==> src/rtl/serial_and16.sv <==
// Bit-serial bitwise AND: one operand bit pair per cycle, LSB first, with a
// valid/ready handshake on both the operand side and the result side.
module serial_and16 #(
   parameter int WIDTH = 16
) (
   input  logic             clk,
   input  logic             rst_n,
   input  logic             in_valid,
   output logic             in_ready,
   input  logic [WIDTH-1:0] a,
   input  logic [WIDTH-1:0] b,
   output logic             out_valid,
   input  logic             out_ready,
   output logic [WIDTH-1:0] c,
   output logic             busy
);

   localparam int CNT_W = $clog2(WIDTH) + 1;
   localparam logic [CNT_W-1:0] CNT_LAST = CNT_W'(WIDTH - 1);

   typedef enum logic [1:0] {
      IDLE  = 2'd0,
      SHIFT = 2'd1,
      DONE  = 2'd2
   } state_t;

   state_t           state;
   state_t           state_nxt;
   logic [WIDTH-1:0] a_sh;
   logic [WIDTH-1:0] b_sh;
   logic [WIDTH-1:0] res;
   logic [CNT_W-1:0] cnt;

   always_ff @(posedge clk or negedge rst_n) begin
      if (!rst_n) begin
         state <= IDLE;
      end else begin
         state <= state_nxt;
      end
   end

   always_comb begin
      state_nxt = state;
      unique case (state)
         IDLE:    if (in_valid) state_nxt = SHIFT;
         SHIFT:   if (cnt == CNT_LAST) state_nxt = DONE;
         DONE:    if (out_ready) state_nxt = IDLE;
         default: state_nxt = IDLE;
      endcase
   end

   // Operand and result shift registers; all hold outside the capture and shift states.
   always_ff @(posedge clk or negedge rst_n) begin
      if (!rst_n) begin
         a_sh <= '0;
         b_sh <= '0;
         res  <= '0;
         cnt  <= '0;
      end else begin
         if (state == IDLE && in_valid) begin
            a_sh <= a;
            b_sh <= b;
            cnt  <= '0;
         end else if (state == SHIFT) begin
            res  <= {a_sh[0] & b_sh[0], res[WIDTH-1:1]};
            a_sh <= a_sh >> 1;
            b_sh <= b_sh >> 1;
            // Wrap on the final shift so the counter never exceeds WIDTH-1.
            cnt  <= (cnt == CNT_LAST) ? '0 : cnt + 1'b1;
         end
      end
   end

   // Outputs are decoded from the registered state only, never from handshake inputs.
   assign in_ready  = (state == IDLE);
   assign out_valid = (state == DONE);
   assign busy      = (state == SHIFT);
   assign c         = res;

endmodule

==> config.mk <==
export PLATFORM = asap7
export DESIGN_NAME = serial_and16
export DESIGN_NICKNAME = d
export VERILOG_FILES = /design/src/rtl/serial_and16.sv
export SDC_FILE = /design/constraint.sdc
export NUM_CORES = 1
export LEC_CHECK = 0
export BUFFER_PORTS_ARGS = -buffer_cell BUFx2_ASAP7_75t_R
export CORE_AREA = 1 1 10.2 10.4
export CORNER = BC
export DETAILED_ROUTE_END_ITERATION = 7
export DIE_AREA = 0 0 11.2 11.4
export GPL_ROUTABILITY_DRIVEN = 0
export PLACE_DENSITY = 0.68
export REMOVE_ABC_BUFFERS = 1
export SLEW_MARGIN = 25
export SYNTH_ARGS = -nofsm -noshare
export SYNTH_HDL_FRONTEND = slang
export SYNTH_SLANG_ARGS = --single-unit
==> constraint.sdc <==
# times in ps, capacitances in fF
create_clock -name clk -period 300 [get_ports clk]
set_input_delay 45 -clock clk [delete_from_list [all_inputs] [get_ports clk]]
set_output_delay 45 -clock clk [all_outputs]
set_load 3 [all_outputs]
After elaboration in Yosys (flattened, before gate mapping)
Index checks and enable logic that the tools add are counted.
{ "totals": {"register_bits": 55, "out_inout_bits": 19} }
{ "classes": {"eq_ne": 6, "mux": 11, "n_bitwise": 2, "n_reduce_logical": 5, "n_addsub": 1} }
{ "ops": {"columns": ["op", "count"], "rows": [
  ["16-bit two-way mux", 4],
  ["5-bit two-way mux", 3],
  ["2-bit two-way mux", 3],
  ["2-bit one-hot mux with 3 select lines", 1],
  ["5-bit by 1-bit adder with 5-bit output, second input constant", 1],
  ["5-bit by 4-bit == test with 1-bit output, second input constant", 1],
  ["2-bit by 1-bit != test with 1-bit output, second input constant", 2],
  ["3-bit AND reduction", 1],
  ["2-bit by 1-bit == test with 1-bit output, second input constant", 1],
  ["2-bit == test, second input constant", 1],
  ["2-bit logical NOT", 1],
  ["2-bit != test, second input constant", 1],
  ["2-bit AND reduction", 1],
  ["2-bit nonzero test", 1],
  ["1-bit AND", 1],
  ["1-bit logical AND", 1],
  ["1-bit inverter", 1]
]} }

Logic depth before layout (Yosys ltp)
Gate-level depths: netlist of the first run.
{ "logic_depth": {"depth_word": 4, "depth_mapped": 5, "mapped_depth_nobuf": 4} }

Worst setup path before layout of the first run
No wires, ideal clock.
{ "synth_path": {"path_type": "register to output", "startpoint": "register state[1]", "endpoint": "output port out_valid", "path_stages_with_launch": 5, "arrival_ps": 114.2, "path_slack_ps": 140.8, "path_buffers": 2, "path_cell_list": "DFFASRHQNx1 > BUFx6f > INVx2 > BUFx2 > AND2x2"} }
{ "synth_between": {"elab_chain_cells": 1} }
{ "synth_lines": {"columns": ["item", "line", "rtl"], "rows": [
  ["start, declared", "27", "state_t state;"],
  ["start signal, assigned", "38", "state <= state_nxt;"],
  ["2-bit == test", "76", "assign out_valid = (state == DONE);"],
  ["end, declared", "12", "output logic out_valid,"]
]} }
No other way between the ends.

Worst setup path after layout of the first run
{ "layout_path": {"startpoint": "register state[0]", "endpoint": "output port busy"} }
{ "layout_between": {"elab_chain_cells": 1} }
{ "layout_lines": {"columns": ["item", "line", "rtl"], "rows": [
  ["2-bit by 1-bit == test with 1-bit output", "77", "assign busy = (state == SHIFT);"],
  ["end, declared", "15", "output logic busy"]
]} }
No other way between the ends.

==> metrics.txt, run 1 <==
status complete, no violations; register area 20.85 µm²; reported max-cap violation count 0; Yosys Warn Count 1; Leak 18.91 nW; power after layout 1.252 mW; sequential cell area fraction in the yosys report 0.5597; Clock Tree Buf Depth 2; post-cts hold buffer count 0; n_diodes 0; Total GRT Usage 0.06626; VDD IR max 5.496 mV; Inserted Clock Buffers 5; vias in the first global route 2503; routed vias/inst 6.474; clock root buffer BUFx2; Hold Violations, Final 0; first-pass GRT wire length 1.134 mm; Critical Path AT 212 ps; post-synth top area cell DFFASRHQNx1; IO Port Bufs 54; crit end category output port; Reg clk slew, reported paths 34 ps; total number of vias 2706; slowest stage delay, CP 50 ps; placed standard-cell area 43.99 µm²; setup violators final 0; DRC 0; Finished Core Util 0.5345; CTS tree built; Rel. slew slack 0.4392; Antenna Violating Nets Remaining 0; Die W 11.20 µm; worst skew pair latency 42 ps; Area Growth Syn to Fin 20.20%; RSZ-0062 raised after global routing no; Mapped Area 37.25 µm²; pwr/cell area 27960 nW/µm²; Rows 34; critical path launch point type register; Fmax 3894 MHz; crit-path max FO 39; Remaining Overflow, GRT 0; Required @ worst endpoint 255 ps; total I/O pin count 55; clock sink count 55; Core Footprint 83.78 µm²; Crit-path slowest cell DFFASRHQNx1; die height 11.40 µm; Final #Nets 385; share of layout cells above drive strength 1 0.2543; Distinct cells, synth 22; fraction of registers with async set/reset 1.000; die area 127.7 µm²; Top FF cell, synth DFFASRHQNx1; worst-path cell chain INVx2, NAND2x1, INVx2, BUFx2; drt initial violations 130; post-CTS setup repair buffer count 0; Synth top area share 0.5597; drt wl/cell 1.651 µm; multi-input logic area 12.06 µm²; final cycle utilization of the critical path 0.8560; Yosys reg bits 55; hpwl dp 460.5 µm; drt total wl 690 µm; Post-CTS Resized 0; Final TNS setup 0 ps; fillcell total 477; minimum clock period 256.8 ps; H-tree depth 2; Max Slew Vio Count 0; Final Cell Area 44.78 µm²; Slew @ Worst Pin 179.4 ps; top cells by area, synth DFFASRHQNx1, AO32x1, AO21x1; cells after synthesis 250; Clock Skews 3.764 ps; initial core utilization 0.4447; critical path type reg2out; most frequent CP cell INVx2; Pre-Repair DR Iteration Count 4; syn avg cell area 0.1490 µm²; Worst Hold Class in2reg; pin count of the biggest net entering global routing 56
[power breakdown]
group	leakage (nW)	internal [mW]	total (mW)	switching, mW
registers	6.21	0.431	0.481	0.0502
clock network	0.565	0.0572	0.141	0.0835
logic	12.1	0.309	0.630	0.321
total	18.9	0.797	1.25	0.455
[placed cells by master (no fill, tap or decap)]
cell type,instances
INVx2,3
AND5x1,1
OAI21x1,3
BUFx3,3
AOI211x1,2
BUFx8,2
NAND2x1,2
OR3x1,18
AO32x1,31
INVx1,53
OA211x2,1
OR4x1,3
AO21x1,34
AND3x4,1
OA21x2,17
AND2x2,2
NOR2x1,1
TIEHIx1,55
BUFx2,60
DFFASRHQNx1,55
AND3x1,2
AND4x1,1
[kinds of logic (layout without fill, tap and decap cells)]
family / Yosys count / count (layout) / synth area share
buf+inv: 75 / 121 / 0.1155
compound gates: 88 / 88 / 0.2454
simple gates: 31 / 31 / 0.07828
flops: 55 / 55 / 0.5597
other cells: 1 / 55 / 0.001174
[synthesized netlist by cell type, drive strengths merged, types with 3 or more instances]
| cell type | number |
|---|---|
| OR4 | 3 |
| DFFASRHQN | 55 |
| AO32 | 31 |
| OR3 | 18 |
| AO21 | 34 |
| OA21 | 17 |
| BUF | 19 |
| OAI21 | 3 |
| INV | 56 |
| AND3 | 3 |
[registers in the layout, summed over array words and instances (netlist names)]
| signal | cells |
|---|---|
| a_sh | 16 |
| b_sh | 16 |
| c | 16 |
| cnt | 5 |
| state | 2 |
[worst max-delay path: cells and delay by family, from the launching register on]
family / cells / cell delay, ps
buf+inv: 3 / 89
flops: 1 / 50
simple gates: 1 / 26
[per-stage QoR]
step / std cells / worst slack [ps] / hold WS, ps
CTS: 418 / 40.09 / 11.80
floorplan: 285 / 41.08 / 28.10
global placement: 410 / 73.51 / 38.29
finish: 418 / 43.21 / 12.09
global route: 418 / 28.83 / 9.699
detailed placement: 410 / 72.44 / 38.23
[layer usage]
| layer | vias up | global-route usage | wire (µm) |
|---|---|---|---|
| M1 | 1001 | - | - |
| M2 | 1510 | 0.1634 | 262 |
| M3 | 171 | 0.1205 | 324 |
| M4 | 24 | 0.02699 | 83 |
| M5 | 0 | 0.01752 | 20 |
| M6 | 0 | 0 | 0 |
| M7 | - | 0 | 0 |
[area by class of cell]
type,instances,share of cell area
sequential,55,0.4656
tap,68,0.04429
inverter,56,0.05568
multi-input combinational,119,0.2693
tie,55,0.05373
clock buffer,8,0.01758
timing repair buffer,57,0.09378
[path summary, 6_finish.rpt]
check	slack (ps)	end	from	depth (start not counted)
worst max-delay path	43	busy	state[0]	4
worst min-delay path	12	a_sh[15]	a[15]	2
worst max register to register	56	cnt[4]	state[0]	3
worst min register to register	39	c[15]	c[15]	1
max in group asynchronous	228	b_sh[6]	rst_n	1
min in group asynchronous	33	c[1]	rst_n	1
Power figures use the tool's default switching activity.
==> run 2, diff against run 1 <==
--- a/config.mk
+++ b/config.mk
@@ -11,8 +11,8 @@
 export DETAILED_ROUTE_END_ITERATION = 7
 export DIE_AREA = 0 0 11.2 11.4
 export GPL_ROUTABILITY_DRIVEN = 0
+export GPL_TIMING_DRIVEN = 0
 export PLACE_DENSITY = 0.68
-export REMOVE_ABC_BUFFERS = 1
 export SLEW_MARGIN = 25
 export SYNTH_ARGS = -nofsm -noshare
 export SYNTH_HDL_FRONTEND = slang
==> run 2 against run 1 <==
Compared with the run above:
- die area stayed put
- clock power down 4%
- setup slack improved by 27 ps
- total power grew 2.9%
- fmax increased by 12%
- register-to-register slack better by 77 ps
- critical endpoint is now out_valid
- count of clock-buffer cells in the layout did not move
- largest power group unchanged
- sequential share of layout area is 1.5 points lower
- combinational power rose by 6.7%
- non-clock buffer count rose by 16
- via count up 0.48%
- final area is 3.4% higher
==> metrics.txt, run 2 (same netlist as run 1, synthesis figures left out) <==
post-route setup slack 70.18 ps (+26.97 ps); Inserted Clock Buffers 5 (unchanged); Clock Skews 4.685 ps (+0.9206 ps); crit-path max FO 10 (-74%); Max Slew Vio Count 0 (unchanged); Post-Place Worst Slack 121.0 ps (+48.55 ps); routed vias/inst 6.265 (-3.2%); combinational power share 0.521 (+0.018); power after layout 1.289 mW (+2.9%); die height 11.40 µm (unchanged); post-CTS setup repair buffer count 0 (unchanged); Core Footprint 83.78 µm² (unchanged); Required @ worst endpoint 255 ps (about the same); Antenna Violating Nets Remaining 0 (unchanged); Total GRT Usage 0.06880 (+0.002542); setup violators final 0 (unchanged); minimum clock period 229.8 ps (-26.97 ps); Worst Hold Class in2reg; fin cells 434 (+3.8%); Post-CTS Resized 0 (unchanged); Slew @ Worst Pin 189.0 ps (+9.587 ps); Hold Worst Slack 11.71 ps (-0.3748 ps); Rel. slew slack 0.4093 (-0.02996); sw power 0.4622 mW (+1.5%); pwr/cell area 27850 nW/µm² (-0.39%); drt wl/cell 1.622 µm (-1.7%); placed standard-cell area 45.53 µm² (+3.5%); clock root buffer BUFx2; Clk pwr share 0.106 (-0.006); r2r startpoint state[0]; Pre-Repair DR Iteration Count 2 (-2); total number of vias 2719 (+0.48%); critical path launch point type register; Final #Nets 401 (+4.2%); RSZ-0062 raised after global routing no; Reg clk slew, reported paths 34 ps (about the same); Critical Path AT 185 ps (-27 ps); Die W 11.20 µm (unchanged); part of the power in registers 0.373 (-0.011); CP startpoint state[1]; IO Port Bufs 54 (unchanged); Rows 34 (unchanged); Area Growth Syn to Fin 24.23%; hpwl dp 511.6 µm (+11%); first-pass GRT wire length 1.165 mm (+2.7%); initial core utilization 0.4447 (unchanged); CP endpoint out_valid; Leak 20.69 nW (+9.4%); H-tree depth 2 (unchanged); total I/O pin count 55 (unchanged); critical path type reg2out; VDD IR max 6.423 mV (+17%); worst skew pair latency 43 ps (about the same); pin count of the biggest net entering global routing 56 (unchanged); Finished Core Util 0.5524 (+0.01792); drt initial violations 87 (-33%); crit end category output port; status complete, no violations; n_diodes 0 (unchanged); Final Cell Area 46.28 µm² (+3.4%); r2r setup slk 133 ps (+77 ps); reported max-cap violation count 0 (unchanged); vias in the first global route 2534 (+1.2%); clock sink count 55 (unchanged); Hold Violations, Final 0 (unchanged); switching share of total power 0.3586 (-0.004978); Clock Tree Buf Depth 2 (unchanged); fillcell total 475 (-0.42%); Remaining Overflow, GRT 0 (unchanged); most frequent cells in the layout BUFx2, DFFASRHQNx1, TIEHIx1, INVx1, AO21x1; worst r2r path cells 5 (+2); cell internal pwr 0.8268 mW (+3.8%); drt total wl 704 µm (+2.0%); RR Endpoint cnt[4]; die area 127.7 µm² (unchanged); CTS tree built; final cycle utilization of the critical path 0.7661 (-0.08989); DRC 0 (unchanged); placed cell count 426 (+3.9%); Fmax 4351 MHz (+12%); post-cts hold buffer count 0 (unchanged); share of layout cells above drive strength 1 0.2869 (+0.03260); most common cell after layout, fill and taps aside BUFx2; Final TNS setup 0 ps (unchanged)
## run 2: cell types whose count changed in the layout (fill, tap and decap cells not counted), sizes merged
cell / change
BUF: +16
## run 2: layer usage
| metal | share of wire | up-vias | wire [µm] | global-route usage |
|---|---|---|---|---|
| M7 | 0 | - | 0 | 0 |
| M1 | - | 1033 | - | - |
| M6 | 0 | 0 | 0 | 0 |
| M3 | 0.47 | 192 | 333 | 0.1341 |
| M5 | 0.040 | 0 | 28 | 0.02166 |
| M2 | 0.37 | 1465 | 260 | 0.1535 |
| M4 | 0.12 | 29 | 81 | 0.02953 |
## run 2: worst min-delay path by stage
stage | startpoint | end | cells past startpoint | slack (ps)
3_5_place_dp | c[15] | c[15] | 1 | 39
5_1_grt | a[15] | a_sh[15] | 2 | 8
4_1_cts | a[15] | a_sh[15] | 2 | 11
2_1_floorplan | rst_n | a_sh[0] | 0 | 28
6_report | b[15] | b_sh[15] | 2 | 12
3_3_place_gp | c[15] | c[15] | 1 | 38
## run 2: cell type report
class,instances,area (µm²),area share
Clock buffer,8,0.7436,0.01607
Sequential cell,55,20.85,0.4505
Tap cell,68,1.983,0.04285
Inverter,56,2.493,0.05388
Timing Repair Buffer,54,3.937,0.08507
Tie cell,55,2.406,0.05198
Multi-Input combinational cell,119,12.06,0.2606
Buffer,19,1.808,0.03907
## run 2: power groups by stage
| stage | registers [mW] | clock network, mW | logic, mW |
|---|---|---|---|
| 2_1_floorplan | 0.483 | 0 | 0.563 |
| 3_3_place_gp | 0.488 | 0 | 0.666 |
| 3_5_place_dp | 0.490 | 0 | 0.672 |
| 4_1_cts | 0.481 | 0.139 | 0.676 |
| 5_1_grt | 0.486 | 0.146 | 0.705 |
| 6_report | 0.481 | 0.136 | 0.672 |
## run 2: critical path, stage by stage (launching register included)
cell	delay [ps]
DFFASRHQNx1	48
BUFx6f	18
INVx2	14
BUFx2	27
AND2x2	17
BUFx2	16
